--- src/rtl/uart_frame_pkg.sv ---
// Shared types and constants for the UART frame parser.
package uart_frame_pkg;

  typedef enum logic [2:0] {
    ST_IDLE,
    ST_LEN,
    ST_PAYLOAD,
    ST_CHK,
    ST_OUT
  } state_t;

  localparam logic [1:0] ERR_LEN = 2'd1;
  localparam logic [1:0] ERR_CHK = 2'd2;
  localparam logic [1:0] ERR_TMO = 2'd3;

  localparam logic [7:0] SOF_DEFAULT = 8'hA5;

endpackage

--- src/rtl/uart_frame_buf.sv ---
// Payload buffer: DEPTH x 8 register array, one synchronous write port and
// one combinational read port. Out-of-range read addresses return zero.
module uart_frame_buf #(
  parameter int DEPTH = 16,
  parameter int IDX_W = 5
) (
  input  logic             clk,
  input  logic             we,
  input  logic [IDX_W-1:0] waddr,
  input  logic [7:0]       wdata,
  input  logic [IDX_W-1:0] raddr,
  output logic [7:0]       rdata
);

  logic [7:0] mem [DEPTH];

  // Write port: store the incoming payload byte at its slot.
  // NOTE: the array has no reset; stale contents are never read because the
  // parser only releases slots it wrote in the current frame. Non-blocking
  // assignments keep every register update on the same clock edge.
  always_ff @(posedge clk) begin
    for (int i = 0; i < DEPTH; i++) begin
      if (we && waddr == IDX_W'(i)) mem[i] <= wdata;
    end
  end

  // Read port: decode the address against every entry.
  // NOTE: rdata gets a default before the loop so no latch is inferred.
  always_comb begin
    rdata = '0;
    for (int i = 0; i < DEPTH; i++) begin
      if (raddr == IDX_W'(i)) rdata = mem[i];
    end
  end

endmodule

--- src/rtl/uart_frame_parser.sv ---
// Extracts SOF/LEN/payload/CHK frames from a byte stream, validates the XOR
// checksum and releases good payloads on an AXI-Stream byte master.
module uart_frame_parser
  import uart_frame_pkg::*;
#(
  parameter int         MAX_LEN        = 16,
  parameter logic [7:0] SOF_BYTE       = SOF_DEFAULT,
  parameter int         TIMEOUT_CYCLES = 10000
) (
  input  logic       clk,
  input  logic       rst_n,
  input  logic [7:0] s_axis_tdata,
  input  logic       s_axis_tvalid,
  output logic [7:0] m_axis_tdata,
  output logic       m_axis_tvalid,
  input  logic       m_axis_tready,
  output logic       m_axis_tlast,
  output logic       frame_ok,
  output logic       frame_err,
  output logic [1:0] err_code,
  output logic       drop_pulse,
  output logic       busy
);

  localparam int         IDX_W     = $clog2(MAX_LEN + 1);
  localparam int         TMO_W     = $clog2(TIMEOUT_CYCLES + 1);
  localparam logic [7:0] MAX_LEN_B = 8'(MAX_LEN);

  state_t             state, state_n;
  logic [IDX_W-1:0]   len, len_n;
  logic [IDX_W-1:0]   wr_idx, wr_idx_n;
  logic [IDX_W-1:0]   rd_idx, rd_idx_n;
  logic [7:0]         chk, chk_n;
  logic [TMO_W-1:0]   tmo_cnt, tmo_cnt_n;
  logic               ok_n, err_n, drop_n;
  logic [1:0]         code_n;
  logic               buf_we;
  logic [7:0]         buf_rdata;

  uart_frame_buf #(
    .DEPTH(MAX_LEN),
    .IDX_W(IDX_W)
  ) u_buf (
    .clk  (clk),
    .we   (buf_we),
    .waddr(wr_idx),
    .wdata(s_axis_tdata),
    .raddr(rd_idx),
    .rdata(buf_rdata)
  );

  // Output stream is driven straight from the state and read index so that a
  // stalled beat stays stable until accepted; data is zero outside OUT.
  assign m_axis_tvalid = (state == ST_OUT);
  assign m_axis_tdata  = m_axis_tvalid ? buf_rdata : 8'h00;
  assign m_axis_tlast  = m_axis_tvalid && (rd_idx == len - IDX_W'(1));
  assign busy          = (state != ST_IDLE);

  // Next-state, datapath and pulse decode for the frame FSM.
  always_comb begin
    state_n   = state;
    len_n     = len;
    wr_idx_n  = wr_idx;
    rd_idx_n  = rd_idx;
    chk_n     = chk;
    tmo_cnt_n = '0;
    ok_n      = 1'b0;
    err_n     = 1'b0;
    code_n    = 2'd0;
    drop_n    = 1'b0;
    buf_we    = 1'b0;

    // An idle cycle inside a frame advances the timeout; a byte always wins.
    if (state inside {ST_LEN, ST_PAYLOAD, ST_CHK} && !s_axis_tvalid) begin
      if (tmo_cnt == TMO_W'(TIMEOUT_CYCLES - 1)) begin
        state_n = ST_IDLE;
        err_n   = 1'b1;
        code_n  = ERR_TMO;
      end else begin
        tmo_cnt_n = tmo_cnt + TMO_W'(1);
      end
    end

    case (state)
      ST_IDLE: begin
        if (s_axis_tvalid && s_axis_tdata == SOF_BYTE) state_n = ST_LEN;
      end
      ST_LEN: begin
        if (s_axis_tvalid) begin
          if (s_axis_tdata == 8'h00 || s_axis_tdata > MAX_LEN_B) begin
            state_n = ST_IDLE;
            err_n   = 1'b1;
            code_n  = ERR_LEN;
          end else begin
            len_n    = s_axis_tdata[IDX_W-1:0];
            chk_n    = s_axis_tdata;
            wr_idx_n = '0;
            state_n  = ST_PAYLOAD;
          end
        end
      end
      ST_PAYLOAD: begin
        if (s_axis_tvalid) begin
          buf_we   = 1'b1;
          chk_n    = chk ^ s_axis_tdata;
          wr_idx_n = wr_idx + IDX_W'(1);
          if (wr_idx + IDX_W'(1) == len) state_n = ST_CHK;
        end
      end
      ST_CHK: begin
        if (s_axis_tvalid) begin
          if (s_axis_tdata == chk) begin
            ok_n     = 1'b1;
            rd_idx_n = '0;
            state_n  = ST_OUT;
          end else begin
            err_n   = 1'b1;
            code_n  = ERR_CHK;
            state_n = ST_IDLE;
          end
        end
      end
      ST_OUT: begin
        drop_n = s_axis_tvalid;
        if (m_axis_tready) begin
          if (m_axis_tlast) begin
            rd_idx_n = '0;
            state_n  = ST_IDLE;
          end else begin
            rd_idx_n = rd_idx + IDX_W'(1);
          end
        end
      end
      default: state_n = ST_IDLE;
    endcase
  end

  // State, counters, checksum and registered status pulses.
  always_ff @(posedge clk or negedge rst_n) begin
    if (!rst_n) begin
      state      <= ST_IDLE;
      len        <= '0;
      wr_idx     <= '0;
      rd_idx     <= '0;
      chk        <= '0;
      tmo_cnt    <= '0;
      frame_ok   <= 1'b0;
      frame_err  <= 1'b0;
      err_code   <= 2'd0;
      drop_pulse <= 1'b0;
    end else begin
      state      <= state_n;
      len        <= len_n;
      wr_idx     <= wr_idx_n;
      rd_idx     <= rd_idx_n;
      chk        <= chk_n;
      tmo_cnt    <= tmo_cnt_n;
      frame_ok   <= ok_n;
      frame_err  <= err_n;
      err_code   <= code_n;
      drop_pulse <= drop_n;
    end
  end

endmodule

--- config.mk ---
export PLATFORM = asap7
export DESIGN_NAME = uart_frame_parser
export DESIGN_NICKNAME = d
export VERILOG_FILES = /design/src/rtl/uart_frame_pkg.sv /design/src/rtl/uart_frame_buf.sv /design/src/rtl/uart_frame_parser.sv
export SDC_FILE = /design/constraint.sdc
export NUM_CORES = 1
export LEC_CHECK = 0
export ABC_CLOCK_PERIOD_IN_PS = 330
export BUFFER_PORTS_ARGS = -buffer_cell BUFx4_ASAP7_75t_R
export CORE_UTILIZATION = 55
export CORNER = BC
export DETAILED_ROUTE_END_ITERATION = 8
export PLACE_DENSITY_LB_ADDON = 0.2
export SLEW_MARGIN = 30
export SYNTH_ARGS = -nofsm -noshare
export SYNTH_HDL_FRONTEND = slang
export SYNTH_HIERARCHICAL = 1
export SYNTH_MINIMUM_KEEP_SIZE = 0
export SYNTH_SLANG_ARGS = --single-unit
--- constraint.sdc ---
# times in ps, capacitances in fF
create_clock -name clk -period 330 [get_ports clk]
set_clock_uncertainty 5 [all_clocks]
set_input_delay 33 -clock clk [delete_from_list [all_inputs] [get_ports clk]]
set_output_delay 33 -clock clk [all_outputs]
set_load 0.5 [all_outputs]
==> flow_metrics.py, run 1 <==
metrics = {
    "worst_setup_path": {
        "cp-endpoint": "m_axis_tdata[5]",
        "r2r-start": "state[2]$_DFF_PN0_",
        "r2r_cells": 8,
        "crit_start": "rd_idx[0]$_DFFE_PN0P_",
        "startpoint_type": "flip-flop",
        "reg2reg_to": "u_buf/mem[0][7]$_DFFE_PP_",
        "cp_common_cell": "OR3x1",
        "cp_cell_sequence": "INVx3 -> OR3x1 -> OR3x2 -> OA221x2 -> OR3x1 -> OA211x2 -> NAND2x2 -> AND2x4 -> BUFx6f",
        "critPathMaxStageDelay_ps": 55,
        "slowest_stage": "DFFASRHQNx1",
        "critPathKind": "flip-flop to output pin",
        "arrival_ps": 304,
        "crit_path_end_kind": "output pin",
        "critPathMaxFanout": 5,
        "crit_required_ps": 292,
        "reg2reg_slack_ps": 47,
    },
    "power_and_ir_drop": {
        "p_sw_w": 0.0004374,
        "comb_power_share_pct": 10.8,
        "power.leakage_nw": 95.66,
        "netSwitchingFraction_pct": 26.87,
        "peakVddDrop_v": 0.007113,
        "pwr-share-seq_pct": 45.3,
        "internal_power_w": 0.001191,
        "power_density_nw_per_um2": 11370,
        "power.share.clock_pct": 43.9,
    },
    "sta": {
        "period_share_pct": 103.5,
        "drv_slew": 0,
        "worst_slack_ps": -11.55,
        "fmax_ghz": 2.928,
        "min_period_ps": 341.6,
        "hold_viol": 0,
        "setup_viol": 8,
        "rsz0062_at_grt": "true",
        "finalSetupTns_ps": -66.55,
        "max_slew_margin_pct": 56.00,
        "tightest_slew_ps": 140.8,
    },
    "routing": {
        "drtIter0Drc": 200,
        "drcViolationCount": 0,
        "vias": 8941,
        "dr.pass1.iters": 4,
        "drt-total-wl_um": 2665,
        "vias_per_cell": 7.701,
        "ant_nets": 0,
        "wl_per_cell_um": 2.295,
    },
    "logic_synthesis": {
        "synthArstFlopShare_pct": 26.01,
        "synthSimpleGateAreaFrac_pct": 26.02,
        "synth_fa_ha_area_share_pct": 0,
        "synth_cell_types": 43,
        "yosys.area_share.xor_xnor_pct": 2.555,
        "synth_top_cell_by_area": "DFFHQNx1",
        "yosysSeqAreaShare_pct": 42.93,
        "syn_area_sq_um": 126.7,
        "syn_avg_cell_area_sq_um": 0.1350,
        "synth_common_cells": "DFFHQNx1, AO21x1, NAND2x1",
        "synth-compound-area-share_pct": 23.07,
        "synth.area.top_cells": "DFFHQNx1, DFFASRHQNx1, AO21x1",
        "synthDominantCellAreaShare_pct": 29.47,
        "synth_most_common_cell": "DFFHQNx1",
        "postSynthCellCount": 938,
        "synthFlopType": "DFFHQNx1",
        "ys_warn_count": 33,
        "ys_ff_latch": 173,
        "synth_comb_area_leader": "simple AND/OR/NAND/NOR gates",
    },
    "global_routing": {
        "gr-max-usage-layer": "M2",
        "grt_max_degree": 46,
        "overflow": 0,
        "use_m4_pct": 2.479,
        "use_m3_pct": 22.00,
        "grtUsagem2_pct": 25.92,
        "grt_pass1_wl_um": 4089,
        "grtUsageTotal_pct": 10.79,
        "first_global_vias": 7966,
    },
    "floorplan": {
        "rows": 55,
        "initial_utilization_pct": 56.42,
        "die_h_um": 17.18,
        "dieArea_sq_um": 295.0,
        "core_sq_um": 224.5,
        "io_pins": 28,
        "die_w_um": 17.18,
    },
    "placed_design": {
        "gp_congestion": 0.5963,
        "post_dp_cell_area_sq_um": 132.1,
        "portBuffers": 27,
        "hpwl_um": 1792,
    },
    "worst_hold_path": {
        "timing.hold.worst.start": "s_axis_tvalid",
        "hp-class": "input pin to flip-flop",
    },
    "clock_network": {
        "cts_tree": "built",
        "clockBufferDepth": 2,
        "clkLatencyLatePin_ps": 65,
        "root_buffer": "BUFx4",
        "h-tree-depth": 4,
        "cts_buffers": 17,
        "clock-sinks": 173,
        "clk_pin_slew_ps": 15,
    },
    "cells_and_area": {
        "drive_above_1_share_pct": 34.54,
        "nets": 1050,
        "syn_to_final_growth_pct": 13.00,
        "fin_area_sq_um": 143.1,
        "antenna_cells": 0,
    },
    "run": {
        "maxCapViolCount": 0,
    },
    "status": {
        "status": "finished with violations",
        "failed_checks": "negative setup slack",
    },
}
-- what timing repair did --
item                       CTS  global route
gates resized for setup     25            21
setup endpoints to repair    8             8
pin swaps                   35            29
hold endpoints to repair    79             1
gates cloned                 1             2
setup buffers               16            11
hold buffers                13             1
-- per-stage QoR --
| step | hold slack [ps] | power, W | setup slack (ps) | std cells | util [%] |
|---|---|---|---|---|---|
| finish | 8.118 | 0.001628 | -11.55 | 1161 | 63.75 |
| global route | 4.619 | 0.001660 | -19.97 | 1161 | 63.75 |
| CTS | 1.141 | 0.001622 | -16.78 | 1147 | 62.95 |
| detailed placement | 39.01 | 0.0009149 | 36.95 | 1085 | 58.84 |
| global placement | 39.20 | 0.0009145 | 38.50 | 1085 | 58.84 |
| floorplan | 11.10 | 0.0008835 | 32.01 | 982 | - |
-- critical path, delay by kind of cell, from the launching register on --
kind | cells | cell delay (ps)
compound gates | 2 | 55
flops | 1 | 55
buf+inv | 2 | 24
simple gates | 5 | 104
-- cell type report --
cell class | count | area (sq um)
Clock inverter | 11 | 1.779
Tie cell | 45 | 1.968
Clock buffer | 21 | 4.112
Timing Repair Buffer | 92 | 9.200
Multi-Input combinational cell | 654 | 65.93
Tap cell | 110 | 3.208
Sequential cell | 173 | 54.38
Inverter | 54 | 2.493
Fill cell | 1179 | 81.40
Timing Repair inverter | 1 | 0.05832
-- registers in the layout, summed over array words and instances, names as in the netlist --
| register | count |
|---|---|
| frame_err | 1 |
| chk | 8 |
| tmo_cnt | 14 |
| u_buf/mem | 128 |
| drop_pulse | 1 |
| rd_idx | 5 |
| wr_idx | 5 |
| err_code | 2 |
| len | 5 |
| frame_ok | 1 |
| state | 3 |
-- layer usage --
layer	part of all wire (%)	wire (um)	up-vias
M7	0	0	-
M1	-	-	3421
M4	8.6	230	42
M2	39	1046	4944
M5	1.5	39	0
M6	0	0	0
M3	51	1348	534
-- logic make-up after synthesis --
group	after synthesis
buf+inv	110
xor+xnor	20
simple gates	358
flops	173
compound gates	276
other cells	1
-- worst min-delay path by stage --
| stage | endpoint | slack, ps | cells past startpoint |
|---|---|---|---|
| after floorplan | chk[0]$_DFFE_PN0P_ | 11 | 0 |
| after global placement | u_buf/mem[1][60]$_DFFE_PP_ | 39 | 2 |
| after detailed placement | u_buf/mem[0][10]$_DFFE_PP_ | 39 | 2 |
| after CTS | u_buf/mem[0][12]$_DFFE_PP_ | 1 | 2 |
| after global routing | drop_pulse$_DFF_PN0_ | 5 | 4 |
| final | drop_pulse$_DFF_PN0_ | 8 | 4 |
-- layout by cell type (no fill, tap or decap), types with 3 or more instances in the layout --
cell,n
AND3x1,26
XOR2x2,5
XNOR2x2,13
AND2x2,23
INVx5,4
INVx3,3
BUFx2,17
OA21x2,90
INVx2,8
NOR2x1,77
BUFx4f,4
INVx1,46
BUFx10,16
DFFHQNx1,128
OAI21x1,17
BUFx3,37
BUFx6f,18
AND4x1,13
AND5x1,7
OA222x2,4
TIEHIx1,45
DFFASRHQNx1,45
AO221x1,5
OA22x2,18
NAND2x2,4
OR5x1,9
NAND2x1,95
OR3x1,39
OR2x2,29
OA211x2,26
OR4x1,20
AO21x1,105
OR4x2,4
BUFx4,20
-- power groups by stage --
stage / Combinational (W) / Sequential (W) / Clock, W
finish: 0.000176 / 0.000737 / 0.000715
global placement: 0.000153 / 0.000761 / 0
global route: 0.000183 / 0.000738 / 0.000739
floorplan: 0.000124 / 0.000760 / 0
CTS: 0.000168 / 0.000738 / 0.000717
detailed placement: 0.000154 / 0.000761 / 0
Power figures use the tool's default switching activity.
==> inputs of run 2 (changes only) <==
--- a/config.mk
+++ b/config.mk
@@ -6,11 +6,13 @@
 export NUM_CORES = 1
 export LEC_CHECK = 0
 export ABC_CLOCK_PERIOD_IN_PS = 330
-export BUFFER_PORTS_ARGS = -buffer_cell BUFx4_ASAP7_75t_R
+export BUFFER_PORTS_ARGS = -buffer_cell BUFx2_ASAP7_75t_R
+export CORE_ASPECT_RATIO = 0.5
 export CORE_UTILIZATION = 55
 export CORNER = BC
 export DETAILED_ROUTE_END_ITERATION = 8
 export PLACE_DENSITY_LB_ADDON = 0.2
+export SETUP_SLACK_MARGIN = 30.0
 export SLEW_MARGIN = 30
 export SYNTH_ARGS = -nofsm -noshare
 export SYNTH_HDL_FRONTEND = slang
==> run 2 against run 1 <==
Compared with the run above:
- the flow still finishes with violations (negative setup slack)
- sequential cell count did not move
- setup slack improved by 3.4 ps
- non-clock buffer count fell by 6
- utilization fell by 0.77 points
- critical path depth did not move
- critical path type unchanged
- largest power group is now clock
==> flow_metrics.py, run 2 (synthesis results as in run 1) <==
metrics = {
    "cells_and_area": {
        "final_util_pct": 62.98,
        "largest_register": "u_buf/mem",
        "fin_cells": 1122,
        "mostFrequentLayoutCell": "DFFHQNx1",
        "drive_above_1_share_pct": 33.91,
        "nFillCells": 1136,
        "antenna_cells": 0,
        "layout_common_cells": "DFFHQNx1, AO21x1, NAND2x1",
        "reg.largest.list": "u_buf/mem (128), tmo_cnt (14), chk (8)",
        "nets": 1044,
        "largest_reg_flops": 128,
        "syn_to_final_growth_pct": 11.95,
    },
    "worst_setup_path": {
        "critPathMaxFanout": 8,
        "crit_path_end_kind": "output pin",
        "startpoint_type": "flip-flop",
        "reg2reg_slack_ps": 47,
        "crit_required_ps": 292,
        "arrival_ps": 300,
        "critPathKind": "flip-flop to output pin",
        "r2r_cells": 8,
    },
    "clock_network": {
        "cts_tree": "built",
        "h-tree-depth": 4,
        "cts_buffers": 17,
        "root_buffer": "BUFx8",
        "clockBufferDepth": 2,
        "clk_pin_slew_ps": 11,
        "clkLatencyLatePin_ps": 62,
        "clock-sinks": 173,
    },
    "sta": {
        "hold_viol": 0,
        "tightest_slew_ps": 156.1,
        "min_period_ps": 338.1,
        "fmax_ghz": 2.958,
        "timing.hold.ws_ps": 3.717,
        "max_slew_margin_pct": 51.21,
        "rsz0062_at_grt": "true",
        "drv_slew": 0,
        "worst_slack_ps": -8.106,
        "setup_viol": 7,
        "period_share_pct": 102.5,
    },
    "placed_design": {
        "portBuffers": 27,
        "dp.cells": 1057,
        "gp_congestion": 0.6280,
        "hpwl_um": 1852,
    },
    "floorplan": {
        "dieArea_sq_um": 298.7,
        "rows": 39,
        "die_h_um": 12.73,
        "io_pins": 28,
        "core_sq_um": 225.2,
        "die_w_um": 23.46,
        "initial_utilization_pct": 56.25,
    },
    "routing": {
        "dr.pass1.iters": 4,
        "drtIter0Drc": 239,
        "drcViolationCount": 0,
        "ant_nets": 0,
        "drt-total-wl_um": 2715,
        "vias_per_cell": 8.037,
        "vias": 9017,
        "wl_per_cell_um": 2.420,
    },
    "global_routing": {
        "grt_pass1_wl_um": 4159,
        "grtUsageTotal_pct": 11.05,
        "use_m4_pct": 3.016,
        "use_m3_pct": 21.43,
        "overflow": 0,
        "gr-max-usage-layer": "M2",
        "first_global_vias": 7819,
        "grtUsagem2_pct": 27.27,
        "grt_max_degree": 46,
    },
    "power_and_ir_drop": {
        "total_power_w": 0.001826,
        "power.leakage_nw": 95.32,
        "power_density_nw_per_um2": 12870,
        "peakVddDrop_v": 0.01231,
    },
    "run": {
        "maxCapViolCount": 0,
    },
    "worst_hold_path": {
        "hp-class": "input pin to async pin",
    },
    "status": {
        "status": "finished with violations",
        "failed_checks": "negative setup slack",
    },
}
==> run 2: cell types whose count changed in the layout (fill, tap and decap cells not counted), moves of 2 or more <==
cell | previous run | this run
BUFx10 | 16 | 0
BUFx12 | 0 | 2
INVx5 | 4 | 1
BUFx4 | 20 | 0
INVx2 | 8 | 5
BUFx2 | 17 | 34
BUFx6f | 18 | 9
BUFx16f | 0 | 16
BUFx3 | 37 | 46
INVx3 | 3 | 5
==> run 2: worst paths after layout <==
| check | start | endpoint |
|---|---|---|
| worst max-delay path | rd_idx[0]$_DFFE_PN0P_ | m_axis_tdata[5] |
| min in group clk | s_axis_tdata[7] | chk[7]$_DFFE_PN0P_ |
| worst min-delay path | rst_n | chk[2]$_DFFE_PN0P_ |
| worst max register to register | state[2]$_DFF_PN0_ | u_buf/mem[0][5]$_DFFE_PP_ |
| max in group asynchronous | rst_n | rd_idx[4]$_DFFE_PN0P_ |
| worst min register to register | u_buf/mem[0][31]$_DFFE_PP_ | u_buf/mem[0][31]$_DFFE_PP_ |
==> run 2: layout make-up <==
class                           instances  area (sq um)  area share (%)
Clock inverter                          5        0.3645          0.2570
Sequential cell                       173         54.38           38.35
Clock buffer                           26         6.736           4.750
Tap cell                               78         2.274           1.604
Timing Repair Buffer                   86         7.640           5.388
Multi-Input combinational cell        655         65.80           46.40
Tie cell                               45         1.968           1.388
Inverter                               54         2.639           1.861
==> run 2: timing repair <==
action	4_1_cts	5_1_grt
hold buffers	7	0
resized for setup	28	11
setup buffers	18	7
setup endpoints to repair	8	8
cloned	2	0
pin swaps	15	14
endpoints found under the hold margin	37	0
==> run 2: power breakdown <==
part           total, W  internal [W]  leakage (nW)  switching [W]
Combinational  0.000174     0.0000857          67.6      0.0000886
Clock          0.000911      0.000581          6.88       0.000331
Sequential     0.000740      0.000731          20.9     0.00000847
Total           0.00183       0.00140          95.3       0.000428
==> run 2: per-layer routing <==
metal | share of wire [%] | wire length [um]
M2 | 40 | 1092
M3 | 48 | 1312
M4 | 9.9 | 269
M5 | 1.5 | 41
M6 | 0 | 0
M7 | 0 | 0
==> run 2: through the flow <==
step / setup slack, ps / instance area [sq um] / TNS (ps)
finish: -8.106 / 141.8 / -39.13
global route: -14.37 / 141.8 / -86.30
CTS: -5.732 / 141.0 / -25.08
detailed placement: 31.07 / 130.8 / 0
global placement: 33.18 / 130.8 / 0
floorplan: 32.01 / 128.6 / 0
==> run 2: worst max-delay path: stages (launching register included) <==
cell         delay, ps
DFFASRHQNx1         47
INVx3               15
OR3x1               28
OR3x2               35
OA221x2             26
OR3x1               20
OA211x2             28
NAND2x2              9
AND2x2              15
BUFx3               11
==> inputs of run 3 (changes only) <==
--- a/config.mk
+++ b/config.mk
@@ -11,7 +11,7 @@
 export CORE_UTILIZATION = 55
 export CORNER = BC
 export DETAILED_ROUTE_END_ITERATION = 8
-export PLACE_DENSITY_LB_ADDON = 0.2
+export PLACE_DENSITY = 0.74
 export SETUP_SLACK_MARGIN = 30.0
 export SLEW_MARGIN = 30
 export SYNTH_ARGS = -nofsm -noshare
==> run 3 against run 2 <==
Compared with the run above:
- the flow still finishes with violations (negative setup slack)
- sequential cell count stayed put
- fmax is 0.27% higher
- final cell count shrank 1.1%
==> flow_metrics.py, run 3 (synthesis results as in run 1) <==
metrics = {
    "status": {
        "status": "finished with violations",
        "failed_checks": "negative setup slack",
    },
    "placed_design": {
        "portBuffers": 27,
        "place_worst_setup_slack_ps": 17.94,
        "post_dp_cell_area_sq_um": 130.5,
        "hpwl_um": 1862,
        "gp_congestion": 0.6283,
    },
    "floorplan": {
        "initial_utilization_pct": 56.25,
        "rows": 39,
        "io_pins": 28,
        "core_sq_um": 225.2,
        "dieArea_sq_um": 298.7,
        "die_h_um": 12.73,
        "die_w_um": 23.46,
    },
    "worst_setup_path": {
        "arrival_ps": 299,
        "slowest_stage": "DFFASRHQNx1",
        "critPathTopFamily": "simple AND/OR/NAND/NOR gates",
        "crit_path_end_kind": "output pin",
        "cp_cell_sequence": "INVx3 -> NAND2x1 -> OR4x2 -> OA221x2 -> OR3x1 -> OA211x2 -> NAND2x2 -> AND2x2 -> BUFx2",
        "critPathKind": "flip-flop to output pin",
        "crit_required_ps": 292,
        "startpoint_type": "flip-flop",
        "critPathMaxStageDelay_ps": 48,
        "critPathMaxFanout": 9,
        "path_buf_inv": 2,
    },
    "sta": {
        "timing.hold.ws_ps": 4.797,
        "setup_viol": 6,
        "worst_slack_ps": -7.206,
        "rsz0062_at_grt": "true",
        "min_period_ps": 337.2,
        "fmax_ghz": 2.966,
        "max_slew_margin_pct": 53.27,
        "tightest_slew_ps": 149.5,
        "drv_slew": 0,
        "hold_viol": 0,
        "period_share_pct": 102.2,
    },
    "cells_and_area": {
        "largest_reg_flops": 128,
        "fin_area_sq_um": 141.4,
        "nets": 1031,
        "reg.largest.list": "u_buf/mem (128), tmo_cnt (14), chk (8)",
        "largest_register": "u_buf/mem",
        "antenna_cells": 0,
        "layout_common_cells": "DFFHQNx1, AO21x1, NAND2x1",
        "syn_to_final_growth_pct": 11.60,
        "mostFrequentLayoutCell": "DFFHQNx1",
        "drive_above_1_share_pct": 33.53,
    },
    "global_routing": {
        "overflow": 0,
        "gr-max-usage-layer": "M2",
        "use_m4_pct": 3.235,
        "first_global_vias": 7924,
        "grtUsagem2_pct": 27.16,
        "grtUsageTotal_pct": 11.07,
        "use_m3_pct": 21.59,
        "grt_max_degree": 46,
        "grt_pass1_wl_um": 4185,
    },
    "routing": {
        "drcViolationCount": 0,
        "wl_per_cell_um": 2.450,
        "ant_nets": 0,
        "drtIter0Drc": 251,
        "drt-total-wl_um": 2720,
        "dr.pass1.iters": 4,
        "vias_per_cell": 8.005,
        "vias": 8886,
    },
    "clock_network": {
        "clock-sinks": 173,
        "clkLatencyLatePin_ps": 61,
        "clockBufferDepth": 2,
        "clk_pin_slew_ps": 11,
        "cts_buffers": 17,
        "h-tree-depth": 4,
        "cts_tree": "built",
        "root_buffer": "BUFx8",
    },
    "power_and_ir_drop": {
        "power.leakage_nw": 95.02,
        "power_density_nw_per_um2": 13530,
        "peakVddDrop_v": 0.01085,
    },
    "run": {
        "maxCapViolCount": 0,
    },
    "worst_hold_path": {
        "hp-class": "input pin to async pin",
    },
}
==> run 3: cell count changes in the layout (fill, tap and decap cells not counted), sizes merged <==
cell  change
BUF      -12
INV       +1
OR5       -1
==> run 3: worst register-to-register path, stage delays in order, from the launching register on <==
cell         delay [ps]
DFFASRHQNx1          59
NAND2x1              18
OR3x1                27
INVx1                28
INVx1                16
OR4x1                36
NOR2x1               51
NOR2x1               25
AO21x1               19
==> run 3: final timing paths <==
kind                                                  from                    endpoint  slack [ps]  cells after the start
worst max-delay path                 rd_idx[0]$_DFFE_PN0P_             m_axis_tdata[5]          -7                      9
max in group asynchronous                            rst_n       rd_idx[4]$_DFFE_PN0P_         278                      2
worst min register to register  u_buf/mem[1][60]$_DFFE_PP_  u_buf/mem[1][60]$_DFFE_PP_          40                      2
worst max register to register          state[2]$_DFF_PN0_   u_buf/mem[1][1]$_DFFE_PP_          40                      8
worst min-delay path                                 rst_n        drop_pulse$_DFF_PN0_           5                      2
min in group clk                             s_axis_tvalid        drop_pulse$_DFF_PN0_           7                      4
==> run 3: metal layers <==
metal	vias to the layer above	part of all wire (%)	wire, um
M1	3384	-	-
M2	4888	40	1083
M3	569	48	1304
M4	45	11	289
M5	0	1.5	42
M6	0	0	0
M7	-	0	0
==> run 3: area by class of cell <==
type                    count  area, sq um
tie cells                  45        1.968
multi-input cells         654        65.84
flip-flops and latches    173        54.38
inverters                  54        2.537
clock buffers              26        7.450
clock inverters             6       0.4811
well taps                  78        2.274
fillers                  1146        83.81
repair buffers             74        6.430
==> run 3: where the power goes <==
part | total [W] | internal (W) | switching, W
Combinational | 0.000168 | 0.0000817 | 0.0000868
Sequential | 0.000739 | 0.000731 | 0.00000836
Clock | 0.00100 | 0.000656 | 0.000349
==> run 3: stage by stage <==
| stage | power (W) | TNS, ps | std cells | utilization [%] |
|---|---|---|---|---|
| 5_1_grt | 0.001952 | -95.34 | 1110 | 62.78 |
| 3_5_place_dp | 0.0009149 | 0 | 1055 | 57.96 |
| 4_1_cts | 0.001914 | -24.31 | 1108 | 62.68 |
| 6_report | 0.001912 | -29.55 | 1110 | 62.78 |
| 3_3_place_gp | 0.0009139 | 0 | 1055 | 57.96 |
| 2_1_floorplan | 0.0008835 | 0 | 982 | - |
==> run 3: repair_timing <==
| item | 4_1_cts | 5_1_grt |
|---|---|---|
| hold buffers | 6 | 0 |
| gates resized for setup | 28 | 1 |
| pin swaps | 10 | 2 |
| gates cloned | 1 | 0 |
| setup buffers | 14 | 2 |
| endpoints found under the hold margin | 46 | 0 |
| setup endpoints to repair | 17 | 9 |
